`src/rtl/passive_alarm_seq.sv`:
```
// Passive-security buzzer sequencer: debounces the warning, beeps a bounded on/off
// pattern, honours driver mute. Optional re-arm from MUTED under PASSIVE_ALARM_REARM_EN.
module passive_alarm_seq #(
    parameter int DEBOUNCE_CYC = 4,
    parameter int BEEP_ON_CYC  = 8,
    parameter int BEEP_OFF_CYC = 8,
    parameter int MAX_BEEPS    = 3,
    parameter int CNT_W        = 4,
    parameter int REARM_CYC    = 64
) (
    input  logic             clk,
    input  logic             reset,
    input  logic             PassiveSignal,
    input  logic             Acknowledge,
    output logic             Buzzer,
    output logic             AlarmActive,
    output logic             Muted,
    output logic [CNT_W-1:0] BeepCount
);

    localparam logic [2:0] S_IDLE     = 3'd0;
    localparam logic [2:0] S_QUALIFY  = 3'd1;
    localparam logic [2:0] S_BEEP_ON  = 3'd2;
    localparam logic [2:0] S_BEEP_OFF = 3'd3;
    localparam logic [2:0] S_MUTED    = 3'd4;

    localparam int PH_A = (BEEP_ON_CYC > BEEP_OFF_CYC) ? BEEP_ON_CYC : BEEP_OFF_CYC;
    localparam int PH_B = (PH_A > DEBOUNCE_CYC) ? PH_A : DEBOUNCE_CYC;
`ifdef PASSIVE_ALARM_REARM_EN
    localparam int PH_MAX = (PH_B > REARM_CYC) ? PH_B : REARM_CYC;
`else
    localparam int PH_MAX = PH_B + (REARM_CYC * 0);
`endif
    localparam int PW = $clog2(PH_MAX + 1);

    localparam logic [PW-1:0]    CNT_ZERO  = {PW{1'b0}};
    localparam logic [PW-1:0]    CNT_ONE   = PW'(1);
    localparam logic [PW-1:0]    DEB_LAST  = PW'(DEBOUNCE_CYC - 1);
    localparam logic [PW-1:0]    ON_LAST   = PW'(BEEP_ON_CYC - 1);
    localparam logic [PW-1:0]    OFF_LAST  = PW'(BEEP_OFF_CYC - 1);
`ifdef PASSIVE_ALARM_REARM_EN
    localparam logic [PW-1:0]    REARM_LAST = PW'(REARM_CYC - 1);
`endif
    localparam logic [CNT_W-1:0] BEEP_ZERO = {CNT_W{1'b0}};
    localparam logic [CNT_W-1:0] BEEP_MAX  = {CNT_W{1'b1}};
    localparam logic [CNT_W-1:0] BEEP_LIM  = CNT_W'(MAX_BEEPS);

    logic [2:0]       r_state;
    logic [PW-1:0]    r_cnt;
    logic [CNT_W-1:0] r_beeps;
    logic             r_buzzer;
    logic             r_active;
    logic             r_muted;

    logic [2:0]       w_state_nxt;
    logic [PW-1:0]    w_cnt_nxt;
    logic [CNT_W-1:0] w_beeps_nxt;
    logic [CNT_W-1:0] w_beep_inc;
    logic             w_limit_hit;

    // Saturating beep increment and auto-mute detection for the beep just completed.
    always_comb begin
        if (r_beeps == BEEP_MAX) begin
            w_beep_inc = r_beeps;
        end else begin
            w_beep_inc = r_beeps + {{(CNT_W-1){1'b0}}, 1'b1};
        end
        w_limit_hit = (MAX_BEEPS != 0) && (w_beep_inc == BEEP_LIM);
    end

    // Next-state, shared phase counter and beep count; deassertion outranks mute.
    always_comb begin
        w_state_nxt = r_state;
        w_cnt_nxt   = r_cnt;
        w_beeps_nxt = r_beeps;
        case (r_state)
            S_IDLE: begin
                w_beeps_nxt = BEEP_ZERO;
                if (PassiveSignal) begin
                    w_state_nxt = S_QUALIFY;
                    w_cnt_nxt   = CNT_ONE;
                end else begin
                    w_cnt_nxt   = CNT_ZERO;
                end
            end
            S_QUALIFY: begin
                if (!PassiveSignal) begin
                    w_state_nxt = S_IDLE;
                    w_cnt_nxt   = CNT_ZERO;
                end else if (r_cnt == DEB_LAST) begin
                    w_state_nxt = S_BEEP_ON;
                    w_cnt_nxt   = CNT_ZERO;
                end else begin
                    w_cnt_nxt   = r_cnt + CNT_ONE;
                end
            end
            S_BEEP_ON: begin
                if (!PassiveSignal) begin
                    w_state_nxt = S_IDLE;
                    w_cnt_nxt   = CNT_ZERO;
                    w_beeps_nxt = BEEP_ZERO;
                end else if (Acknowledge) begin
                    w_state_nxt = S_MUTED;
                    w_cnt_nxt   = CNT_ZERO;
                end else if (r_cnt == ON_LAST) begin
                    w_cnt_nxt   = CNT_ZERO;
                    w_beeps_nxt = w_beep_inc;
                    if (w_limit_hit) begin
                        w_state_nxt = S_MUTED;
                    end else begin
                        w_state_nxt = S_BEEP_OFF;
                    end
                end else begin
                    w_cnt_nxt   = r_cnt + CNT_ONE;
                end
            end
            S_BEEP_OFF: begin
                if (!PassiveSignal) begin
                    w_state_nxt = S_IDLE;
                    w_cnt_nxt   = CNT_ZERO;
                    w_beeps_nxt = BEEP_ZERO;
                end else if (Acknowledge) begin
                    w_state_nxt = S_MUTED;
                    w_cnt_nxt   = CNT_ZERO;
                end else if (r_cnt == OFF_LAST) begin
                    w_state_nxt = S_BEEP_ON;
                    w_cnt_nxt   = CNT_ZERO;
                end else begin
                    w_cnt_nxt   = r_cnt + CNT_ONE;
                end
            end
            S_MUTED: begin
                if (!PassiveSignal) begin
                    w_state_nxt = S_IDLE;
                    w_cnt_nxt   = CNT_ZERO;
                    w_beeps_nxt = BEEP_ZERO;
`ifdef PASSIVE_ALARM_REARM_EN
                end else if (r_cnt == REARM_LAST) begin
                    w_state_nxt = S_BEEP_ON;
                    w_cnt_nxt   = CNT_ZERO;
                    w_beeps_nxt = BEEP_ZERO;
                end else begin
                    w_cnt_nxt   = r_cnt + CNT_ONE;
                end
`else
                end else begin
                    w_cnt_nxt   = CNT_ZERO;
                end
`endif
            end
            default: begin
                w_state_nxt = S_IDLE;
                w_cnt_nxt   = CNT_ZERO;
                w_beeps_nxt = BEEP_ZERO;
            end
        endcase
    end

    // State registers; outputs decoded from the next state so they switch with it.
    always_ff @(posedge clk) begin
        if (reset) begin
            r_state  <= S_IDLE;
            r_cnt    <= CNT_ZERO;
            r_beeps  <= BEEP_ZERO;
            r_buzzer <= 1'b0;
            r_active <= 1'b0;
            r_muted  <= 1'b0;
        end else begin
            r_state  <= w_state_nxt;
            r_cnt    <= w_cnt_nxt;
            r_beeps  <= w_beeps_nxt;
            r_buzzer <= (w_state_nxt == S_BEEP_ON);
            r_active <= (w_state_nxt == S_BEEP_ON) || (w_state_nxt == S_BEEP_OFF);
            r_muted  <= (w_state_nxt == S_MUTED);
        end
    end

    assign Buzzer      = r_buzzer;
    assign AlarmActive = r_active;
    assign Muted       = r_muted;
    assign BeepCount   = r_beeps;

endmodule
```
`config.mk`:
```
export PLATFORM = asap7
export DESIGN_NAME = passive_alarm_seq
export DESIGN_NICKNAME = d
export VERILOG_FILES = /design/src/rtl/passive_alarm_seq.sv
export SDC_FILE = /design/constraint.sdc
export NUM_CORES = 1
export LEC_CHECK = 0
export BUFFER_PORTS_ARGS = -buffer_cell BUFx4_ASAP7_75t_R
export CORE_MARGIN = 1.2
export CORE_UTILIZATION = 60
export CORNER = TC
export CTS_BUF_LIST = BUFx8_ASAP7_75t_R
export DETAILED_ROUTE_END_ITERATION = 6
export PLACE_DENSITY = 0.86
export SLEW_MARGIN = 0
export SYNTH_ARGS = -nofsm -noshare
export SYNTH_HDL_FRONTEND = slang
export SYNTH_SLANG_ARGS = --single-unit
```
`constraint.sdc`:
```
# times in ps, capacitances in fF
create_clock -name clk -period 610 [get_ports clk]
set_input_delay 61 -clock clk [delete_from_list [all_inputs] [get_ports clk]]
set_output_delay 61 -clock clk [all_outputs]
set_load 2 [all_outputs]
```
==> impl_results.md, run 1 <==
- Drt wl/cell: between 1 and 1.5 um
- Switching share of power: 0.1916
- Reg clk slew, reported paths: about 11 ps
- DRC: 0
- Vias per cell: between 6 and 7
- Final cell count without fillers: approximately 130
- Logic pwr share: 0.078
- DIE AREA: 43.36 um^2
- Peak supply drop: 0.001558 V
- Starting Density: 0.6776
- Worst EP required: between 500 and 600 ps
- Clock tree from TritonCTS: built
- Part of the power in the clock network: 0.460
- Unrepaired setup endpoints after global routing: no
- Num ports: 11
- Ratio of cells with drive above 1 in the final layout: 0.3737
- #FFs+latches synth: 12
- Largest net degree at the start of global routing: 9
- Period minus WS final: between 200 and 250 ps
- Slowest-stage cell, CP: DFFHQNx1
- Share of the synthesized area in the top cell type: 0.3329
- Max-slew violations: 0
- Net count after synthesis: 91
- CTS Sinks: 12
- Seq pwr share: 0.461
- Fillcell total: 76
- DR iter-0 viols: 19
- First-pass GRT wire length: about 320 um
- Synth Area per Inst: around 0.12 um^2
- Crit Path Max Fanout: 8
- Mapped Cells: between 80 and 90
- Synth area leader: DFFHQNx1
- Placed insts: roughly 120
- Htree depth: 1
- Core area: approximately 16 um^2
- Post_cts resized: 0
- Pre-antenna DRT Iters: 2
- Post-synthesis compound-gate area fraction: 0.2524
- XOR/XNOR share of the synthesized area: 0.03051
- Setup crit start kind: register
- GP Congestion: about 0.52
- Vias in the first global route: approximately 770
- Clock Path Buffers: 2
- Final instance area: between 10 and 15 um^2
- Arr. time, crit path: about 180 ps
- Status: finished clean
- Slew headroom: 0.7505
- Leakage power: between 10 and 15 nW
- Post-place setup slack: 368.1 ps
- Period utilization: 0.3894
- Fmax achieved: roughly 4200 MHz
- Fin Hold WS: around 37 ps
- Synthesized-area fraction occupied by adder cells: 0
- Post-layout util: 0.8205
- Synth cell types: 28
- Area growth syn-to-layout: 21.08%
- Critical path buffer and inverter count: 2
- CP Cell Sequence: INVx3 -> BUFx4
- Post-synthesis simple-gate area fraction: 0.2913
- Final ANT Viol Nets: 0
- TNS Setup: 0 ps
- Worst path max stage delay: roughly 83 ps
- NumNets Final: ~110
- Final Hold Vio Count: 0
- Min-delay worst type: in -> reg
- Worst Slack Setup Final: about 370 ps
- Worst-Skew Late Latency: about 42 ps
- Final wirelength: 187 um
- Synth area leaders: DFFHQNx1 33%, NOR2x1 6.7%, INVx1 5.8%, OA21x2 5.8%, OA211x2 5.5%
- GR Overflow Total: 0
- Tot Pwr: 0.05243 mW
- # rows: 14
- Commonest non-fill, non-tap cell in the layout: INVx1
- Clk_skew: ~0.84 ps
- P_int: ~0.042 mW
- Total global-route track usage: 0.06030
- Post-CTS Setup Inserts: 0
- Yosys warning total: 1
- IO Port Bufs: 10
- Cell Area, Placed: roughly 12 um^2
- Die height: 6.585 um
- Diode count: 0
- HPWL Detailed: 142.7 um
- Worst Max-Slew Pin Slew: between 70 and 80 ps
- Setup CP Type: reg -> out
- Final setup fails: 0
- Sequential fraction of the synthesis area: 0.3329
- Total CTS buffers: 3
- Clk root buf: BUFx8
- Mapped cell area: ~11 um^2
- Die Wd: ~6.6 um
- Highest-count cells in the layout ignoring fill and taps: 14 x INVx1, 12 x DFFHQNx1, 10 x BUFx4
- Setup crit end kind: output pin
- Vias: ~810
- Sw Pwr: about 0.01 mW
- Main combinational cell family by area after synthesis: simple AND/OR/NAND/NOR gates
- PD cells: 4119 nW/um^2
- Top cell family by delay on the critical path: flip-flops
- CTS Hold Bufs: 0
- Max-Cap Viols: 0
final cells by class:
class	count	area [um^2]	area share
Clock buffer	3	0.5249	0.04124
Inverter	17	0.8311	0.06529
Multi-Input combinational cell	57	6.036	0.4742
Sequential cell	12	3.499	0.2749
Tap cell	28	0.8165	0.06415
Timing Repair Buffer	10	1.021	0.08018
state kept, by name (all words and copies together) (netlist names):
signal / count
r_state: 1
AlarmActive: 1
r_cnt: 4
BeepCount: 4
Buzzer: 1
Muted: 1
final timing paths:
kind,from,endpoint,slack [ps],depth (start not counted)
max,Muted,Muted,372,2
min reg2reg,BeepCount[2],BeepCount[2],70,1
min,reset,BeepCount[0],37,2
max reg2reg,Muted,r_state[0],379,5
synth_stat cells:
master    count
XNOR2x2       1
AOI211x1      2
AOI221x1      1
INVx4         1
NAND2x1       4
AND4x2        1
INVx3         1
BUFx6f        1
OR2x2         2
AND5x1        2
OR4x1         2
INVx1        14
XOR2x2        1
OR3x1         5
OAI21x1       1
AND3x1        5
AO21x1        3
AND2x4        1
INVx2         1
AOI21x1       1
NOR2x1        8
OA211x2       5
OA33x2        1
AO32x1        1
OA21x2        6
DFFHQNx1     12
AND2x2        3
OAI22x1       1
power by group through the flow:
stage / sequential [mW] / combinational [mW] / clock [mW]
after floorplan: 0.0247 / 0.00296 / 0
after global placement: 0.0248 / 0.00403 / 0
final: 0.0242 / 0.00411 / 0.0241
after global routing: 0.0242 / 0.00430 / 0.0254
after CTS: 0.0242 / 0.00408 / 0.0243
after detailed placement: 0.0248 / 0.00404 / 0
per-layer routing:
| layer | up-vias | track usage | wire [um] |
|---|---|---|---|
| M1 | 326 | - | - |
| M2 | 420 | 0.1254 | 72 |
| M3 | 51 | 0.1161 | 90 |
| M4 | 11 | 0.02176 | 15 |
| M5 | 0 | 0.03147 | 10 |
| M6 | 0 | 0 | 0 |
| M7 | - | 0 | 0 |
cells by family after synthesis:
logic type / after synthesis
XOR/XNOR: 2
AO/OA/AOI/OAI: 22
flip-flops: 12
buffers and inverters: 18
AND/OR/NAND/NOR: 33
Note: power is estimated with default switching activity, not from simulation.
==> run 2, diff against run 1 <==
- CORE_UTILIZATION: 60 -> 52
- PLACE_DENSITY: 0.86 -> 0.79
- clock period: 610 -> 203 ps (I/O delays scaled with it)
==> impl_results.md, run 2 (synthesis gave the netlist of run 1 again) <==
- Worst EP required: 235 ps (-314 ps)
- Die Wd: 6.896 um (+4.7%)
- Commonest non-fill, non-tap cell in the layout: BUFx3
- DIE AREA: 47.55 um^2 (+9.7%)
- Peak supply drop: 0.004183 V (+170%)
- CTS Sinks: 12 (unchanged)
- R2R depth: 5 (unchanged)
- Period utilization: 1.083
- Core area: 19.13 um^2 (+23%)
- Vias: 1010 (+25%)
- Post-place setup slack: -25.83 ps (-393.9 ps)
- Multi-input gate area: 6.211 um^2 (+2.9%)
- Worst path max stage delay: 62 ps (-21 ps)
- Worst-Skew Late Latency: 43 ps (about the same)
- Clk root buf: BUFx8
- Logic pwr share: 0.114 (+0.036)
- NumNets Final: 134 (+28%)
- Reg clk slew, reported paths: 12 ps (about the same)
- Sw Pwr: 0.03320 mW (+230%)
- Slew headroom: 0.8206 (+0.07014)
- Fmax achieved: between 4000 and 5000 MHz
- Max-Cap Viols: 0 (unchanged)
- Final ANT Viol Nets: 0 (unchanged)
- DR iter-0 viols: 5 (-14)
- Vias per cell: 6.313 (-0.78%)
- Fillcell total: 89 (+17%)
- Top cell family by delay on the critical path: simple AND/OR/NAND/NOR gates
- Status: complete, but fails checks
- Pre-antenna DRT Iters: 2 (unchanged)
- Seq pwr share: 0.438 (-0.023)
- P_int: 0.1316 mW (+210%)
- Num ports: 11 (unchanged)
- CP Depth: 5 (+3)
- Clk_skew: 1.012 ps (+0.1700 ps)
- Largest net degree at the start of global routing: 8 (-1)
- Final wirelength: 264 um (+41%)
- CP Cell Sequence: INVx4 -> AND4x2 -> AND5x1 -> OA211x2 -> OA21x2
- Ratio of cells with drive above 1 in the final layout: 0.5391 (+0.1653)
- First-pass GRT wire length: 400 um (+24%)
- GP Congestion: 0.4996 (-3.5%)
- IO Port Bufs: 10 (unchanged)
- Worst Slack Setup Final: -16.93 ps (-389.4 ps)
- Total CTS buffers: 3 (unchanged)
- Clock tree from TritonCTS: built
- Failing checks: negative setup slack
- Htree depth: 1 (unchanged)
- Leakage power: 18.80 nW (+54%)
- Highest-count cells in the layout ignoring fill and taps: 24 x BUFx3, 14 x INVx1, 11 x DFFHQNx1
- Starting Density: 0.5495 (-0.1281)
- Setup crit end kind: register
- Final setup fails: 10 (+10)
- Arr. time, crit path: 252 ps (+75 ps)
- Post-layout util: 0.8293 (+0.008779)
- Period minus WS final: approximately 220 ps
- Setup crit start kind: register
- Register area: 3.514 um^2 (+0.42%)
- Total global-route track usage: 0.06414 (+0.003838)
- Part of the power in the clock network: 0.447 (-0.013)
- Setup CP Type: reg -> reg
- Diode count: 0 (unchanged)
- # rows: 16 (+2)
- Min-delay worst type: in -> reg
- DRC: 0 (unchanged)
- Critical path buffer and inverter count: 1 (-1)
- Clock Path Buffers: 2 (unchanged)
- HPWL Detailed: 173 um (+21%)
- Hold path depth: 3 (+1)
- Worst Max-Slew Pin Slew: 57.41 ps (-22.44 ps)
- Tot Pwr: 0.1648 mW (+210%)
- Die height: 6.896 um (+4.7%)
- Final Hold Vio Count: 0 (unchanged)
- Max-slew violations: 0 (unchanged)
- Slowest-stage cell, CP: DFFHQNx1
- Drt wl/cell: 1.650 um (+12%)
- Switching share of power: 0.2015 (+0.009899)
- Area growth syn-to-layout: 50.90%
- Crit Path Max Fanout: 3 (-5)
- Vias in the first global route: 896 (+17%)
- R2R setup slack: -17 ps (-396 ps)
- GR Overflow Total: 0 (unchanged)
- Unrepaired setup endpoints after global routing: yes
- PD cells: 10390 nW/um^2 (+150%)
run 2: changes by cell type in the layout (fill, tap and decap cells not counted), sizes merged:
cell,before,now
BUF,13,42
run 2: per-layer routing:
layer	vias up	track usage	wire (um)
M1	384	-	-
M2	537	0.1409	99
M3	78	0.1279	132
M4	11	0.02314	27
M5	0	0.01847	6
M6	0	0	0
M7	-	0	0
run 2: path summary, 6_finish.rpt:
path,startpoint,to
hold / removal,reset,BeepCount[0]
setup / recovery,BeepCount[1],Muted
hold reg to reg,BeepCount[2],BeepCount[2]
setup reg to reg,BeepCount[1],Muted
run 2: tightest hold or removal path: stages:
cell	delay, ps
BUFx2	13
BUFx4	24
AOI21x1	9
run 2: per-stage QoR:
stage | cell area [um^2] | cells | hold slack [ps] | TNS (ps)
2_1_floorplan | 10.51 | 87 | 15.01 | -97.08
4_1_cts | 15.59 | 158 | 12.99 | -85.38
6_report | 15.86 | 160 | 12.88 | -120.3
5_1_grt | 15.86 | 160 | 13.44 | -174.2
3_5_place_dp | 14.16 | 149 | 43.13 | -137.8
3_3_place_gp | 14.16 | 149 | 42.93 | -110.3
run 2: area by class of cell:
type                            instances  share of cell area
Multi-Input combinational cell         57              0.3915
Timing Repair Buffer                   39              0.2408
Sequential cell                        12              0.2215
Tap cell                               32             0.05882
Inverter                               17             0.05423
Clock buffer                            3             0.03309
run 2: what timing repair did:
item,4_1_cts,5_1_grt
resized for setup,7,3
pin swaps,12,13
hold buffers,1,0
endpoints found under the setup margin,9,12
gates cloned,0,0
endpoints found under the hold margin,2,0
setup buffers,5,2
run 2: power by group through the flow:
stage,clock network (mW),registers [mW],logic (mW)
2_1_floorplan,0,0.0743,0.00885
3_3_place_gp,0,0.0743,0.0143
3_5_place_dp,0,0.0743,0.0145
4_1_cts,0.0738,0.0722,0.0176
5_1_grt,0.0766,0.0722,0.0194
6_report,0.0737,0.0722,0.0188
==> run 3, diff against run 2 <==
- ABC_AREA: default -> 1
- CORE_UTILIZATION: 52 -> 54
- PLACE_DENSITY: 0.79 -> 0.81
==> impl_results.md, run 3 <==
- Vias in the first global route: 1032 (+15%)
- Vias: 1024 (+1.4%)
- Max-slew violations: 0 (unchanged)
- Crit Path Max Fanout: 5 (+2)
- Top FF cell, synth: DFFHQNx1
- Worst-Skew Late Latency: 43 ps (about the same)
- Fmax achieved: 4585 MHz (+0.83%)
- Area growth syn-to-layout: 42.29%
- Tot Pwr: 0.1878 mW (+14%)
- Clock Path Buffers: 2 (unchanged)
- Slew headroom: 0.8119 (-0.008704)
- Placed insts: 170 (+14%)
- Mapped cell area: 12.86 um^2 (+22%)
- Commonest non-fill, non-tap cell in the layout: BUFx3
- #FFs+latches synth: 12 (unchanged)
- # rows: 17 (+1)
- Final wirelength: 278 um (+5.3%)
- Synth Area per Inst: 0.1225 um^2 (+1.4%)
- WL M4: 27 um (unchanged)
- DIE AREA: 52.98 um^2 (+11%)
- PD cells: 10260 nW/um^2 (-1.2%)
- Hold path depth: 2 (-1)
- Reg2reg end: Buzzer
- Htree depth: 1 (unchanged)
- Ratio of cells with drive above 1 in the final layout: 0.5278 (-0.01128)
- RR Startpoint: AlarmActive
- Final setup fails: 10 (unchanged)
- DR iter-0 viols: 20 (+15)
- Register area: 3.528 um^2 (+0.41%)
- Drt wl/cell: 1.562 um (-5.3%)
- Hold path endpoint: BeepCount[0]
- Total global-route track usage: 0.06973 (+0.005589)
- Max-Cap Viols: 0 (unchanged)
- Vias per cell: 5.753 (-8.9%)
- Reg clk slew, reported paths: 12 ps (about the same)
- GP Congestion: 0.5156 (+3.2%)
- M3 routed WL: 132 um (unchanged)
- WL M2: 110 um (+11%)
- Hold wc startpoint: reset
- Setup crit end kind: register
- Most frequent cells after synthesis: 12 x DFFHQNx1, 9 x AOI21x1, 9 x INVx1, 9 x OAI21x1
- Worst EP required: 240 ps (+5 ps)
- Synth cell types: 25 (-11%)
- Uppermost layer routed: M5
- Peak supply drop: 0.006025 V (+44%)
- Share of the synthesized area in the top cell type: 0.2721 (-0.06076)
- Diode count: 0 (unchanged)
- IO Port Bufs: 10 (unchanged)
- Clock tree from TritonCTS: built
- Die Wd: 7.279 um (+5.6%)
- Ys async rst share: 0 (unchanged)
- Final cell count without fillers: 178 (+11%)
- CTS Hold Bufs: 0 (-1)
- Cell with the most instances after synthesis: DFFHQNx1
- Min-delay worst type: in -> reg
- Highest-count cells in the layout ignoring fill and taps: 21 x BUFx3, 10 x DFFHQNx1
- Starting Density: 0.5830 (+0.03342)
- Num ports: 11 (unchanged)
- Arr. time, crit path: 255 ps (+3 ps)
- Setup crit start kind: register
- HPWL Detailed: 196.6 um (+14%)
- Net count after synthesis: 109 (+20%)
- Pre-antenna DRT Iters: 3 (+1)
- NumNets Final: 149 (+11%)
- Synth area leader: DFFHQNx1
- Largest net degree at the start of global routing: 8 (unchanged)
- Fillcell total: 107 (+20%)
- Sequential fraction of the synthesis area: 0.2721 (-0.06076)
- Failing checks: negative setup slack
- Multi-input gate area: 8.165 um^2 (+31%)
- Core area: 22.06 um^2 (+15%)
- Final Hold Vio Count: 0 (unchanged)
- R2R setup slack: -15 ps (+2 ps)
- Mapped Cells: 105 (+21%)
- Period minus WS final: 218.1 ps (-1.800 ps)
- Final ANT Viol Nets: 0 (unchanged)
- Status: complete, but fails checks
- Clk root buf: BUFx8
- Synth area leaders: DFFHQNx1 27%, AOI21x1 8.2%, OAI21x1 8.2%, NAND3x1 6.2%, OA21x2 5.6%
- Leakage power: 21.61 nW (+15%)
- Worst Max-Slew Pin Slew: 60.20 ps (+2.785 ps)
- R2R depth: 8 (+3)
- Period utilization: 1.075 (-0.008868)
- Unrepaired setup endpoints after global routing: yes
- Clk_skew: 1.317 ps (+0.3057 ps)
- CTS Sinks: 12 (unchanged)
- Setup CP Type: reg -> reg
- DRC: 0 (unchanged)
- Die height: 7.279 um (+5.6%)
- Worst Slack Setup Final: -15.13 ps (+1.800 ps)
- First-pass GRT wire length: 459 um (+15%)
- Yosys warning total: 1 (unchanged)
- Total CTS buffers: 3 (unchanged)
- GR Overflow Total: 0 (unchanged)
-- run 3: cell types whose count changed in the layout (fill, tap and decap cells not counted), sizes merged, moves of 3 or more --
cell and change:
OAI21 +8, NOR2 +3, AND3 +3, NAND3 +5
OR3 -3, AOI21 +8, NAND2 +6, OA211 -4
-- run 3: layout make-up --
type | count | area share
Tap cell | 34 | 0.05418
Multi-Input combinational cell | 72 | 0.4462
Sequential cell | 12 | 0.1928
Inverter | 19 | 0.06375
Timing Repair Buffer | 37 | 0.2048
Clock buffer | 4 | 0.03825
-- run 3: per-stage QoR --
step,utilization,instance area (um^2),hold slack (ps),setup slack (ps),setup TNS (ps)
2_1_floorplan,-,12.92,33.51,-17.63,-124.6
3_3_place_gp,0.7654,16.88,48.46,-18.06,-104.1
3_5_place_dp,0.7654,16.88,48.64,-19.93,-127.0
4_1_cts,0.8130,17.93,2.170,-13.97,-77.88
5_1_grt,0.8295,18.30,3.460,-22.53,-179.1
6_report,0.8295,18.30,2.332,-15.13,-88.54
-- run 3: what timing repair did --
item | CTS | global route
gates resized for setup | 6 | 4
setup endpoints to repair | 12 | 11
pin swaps | 6 | 9
setup buffers | 2 | 2
-- run 3: cell families (layout without fill, tap and decap cells) --
logic type,after synthesis,count (layout),share of synthesized area
buf+inv,21,60,0.1134
compound gates,29,29,0.2517
simple gates,42,42,0.3503
xor+xnor,1,1,0.01247
flops,12,12,0.2721
-- run 3: power breakdown --
| part | leakage (nW) | total [mW] | internal (mW) | switching [mW] |
|---|---|---|---|---|
| registers | 2.75 | 0.0729 | 0.0717 | 0.00125 |
| logic | 17.9 | 0.0230 | 0.0105 | 0.0125 |
| clock network | 0.955 | 0.0918 | 0.0664 | 0.0254 |
| total | 21.6 | 0.188 | 0.149 | 0.0392 |
-- run 3: how the worst max path moves through the flow --
stage,startpoint,endpoint,slack [ps],depth (start not counted)
after floorplan,r_cnt[0],BeepCount[0],-18,8
after global placement,Muted,BeepCount[2],-18,6
after detailed placement,Muted,BeepCount[2],-20,6
after CTS,AlarmActive,Buzzer,-14,8
after global routing,r_cnt[1],BeepCount[2],-23,8
final,AlarmActive,Buzzer,-15,8
-- run 3: layer usage --
metal  global-route usage  vias up
M7                      0        -
M2                 0.1570      542
M5                0.02000        0
M1                      -      422
M4                0.02273        8
M6                      0        0
M3                 0.1391       52
-- run 3: critical path: stages (launching register included) --
cell      delay [ps]
DFFHQNx2          72
INVx3             18
BUFx6f            19
AND3x1            26
OAI21x1           13
AOI21x1           16
OAI21x1           16
NAND2x1           17
NOR2x1            13
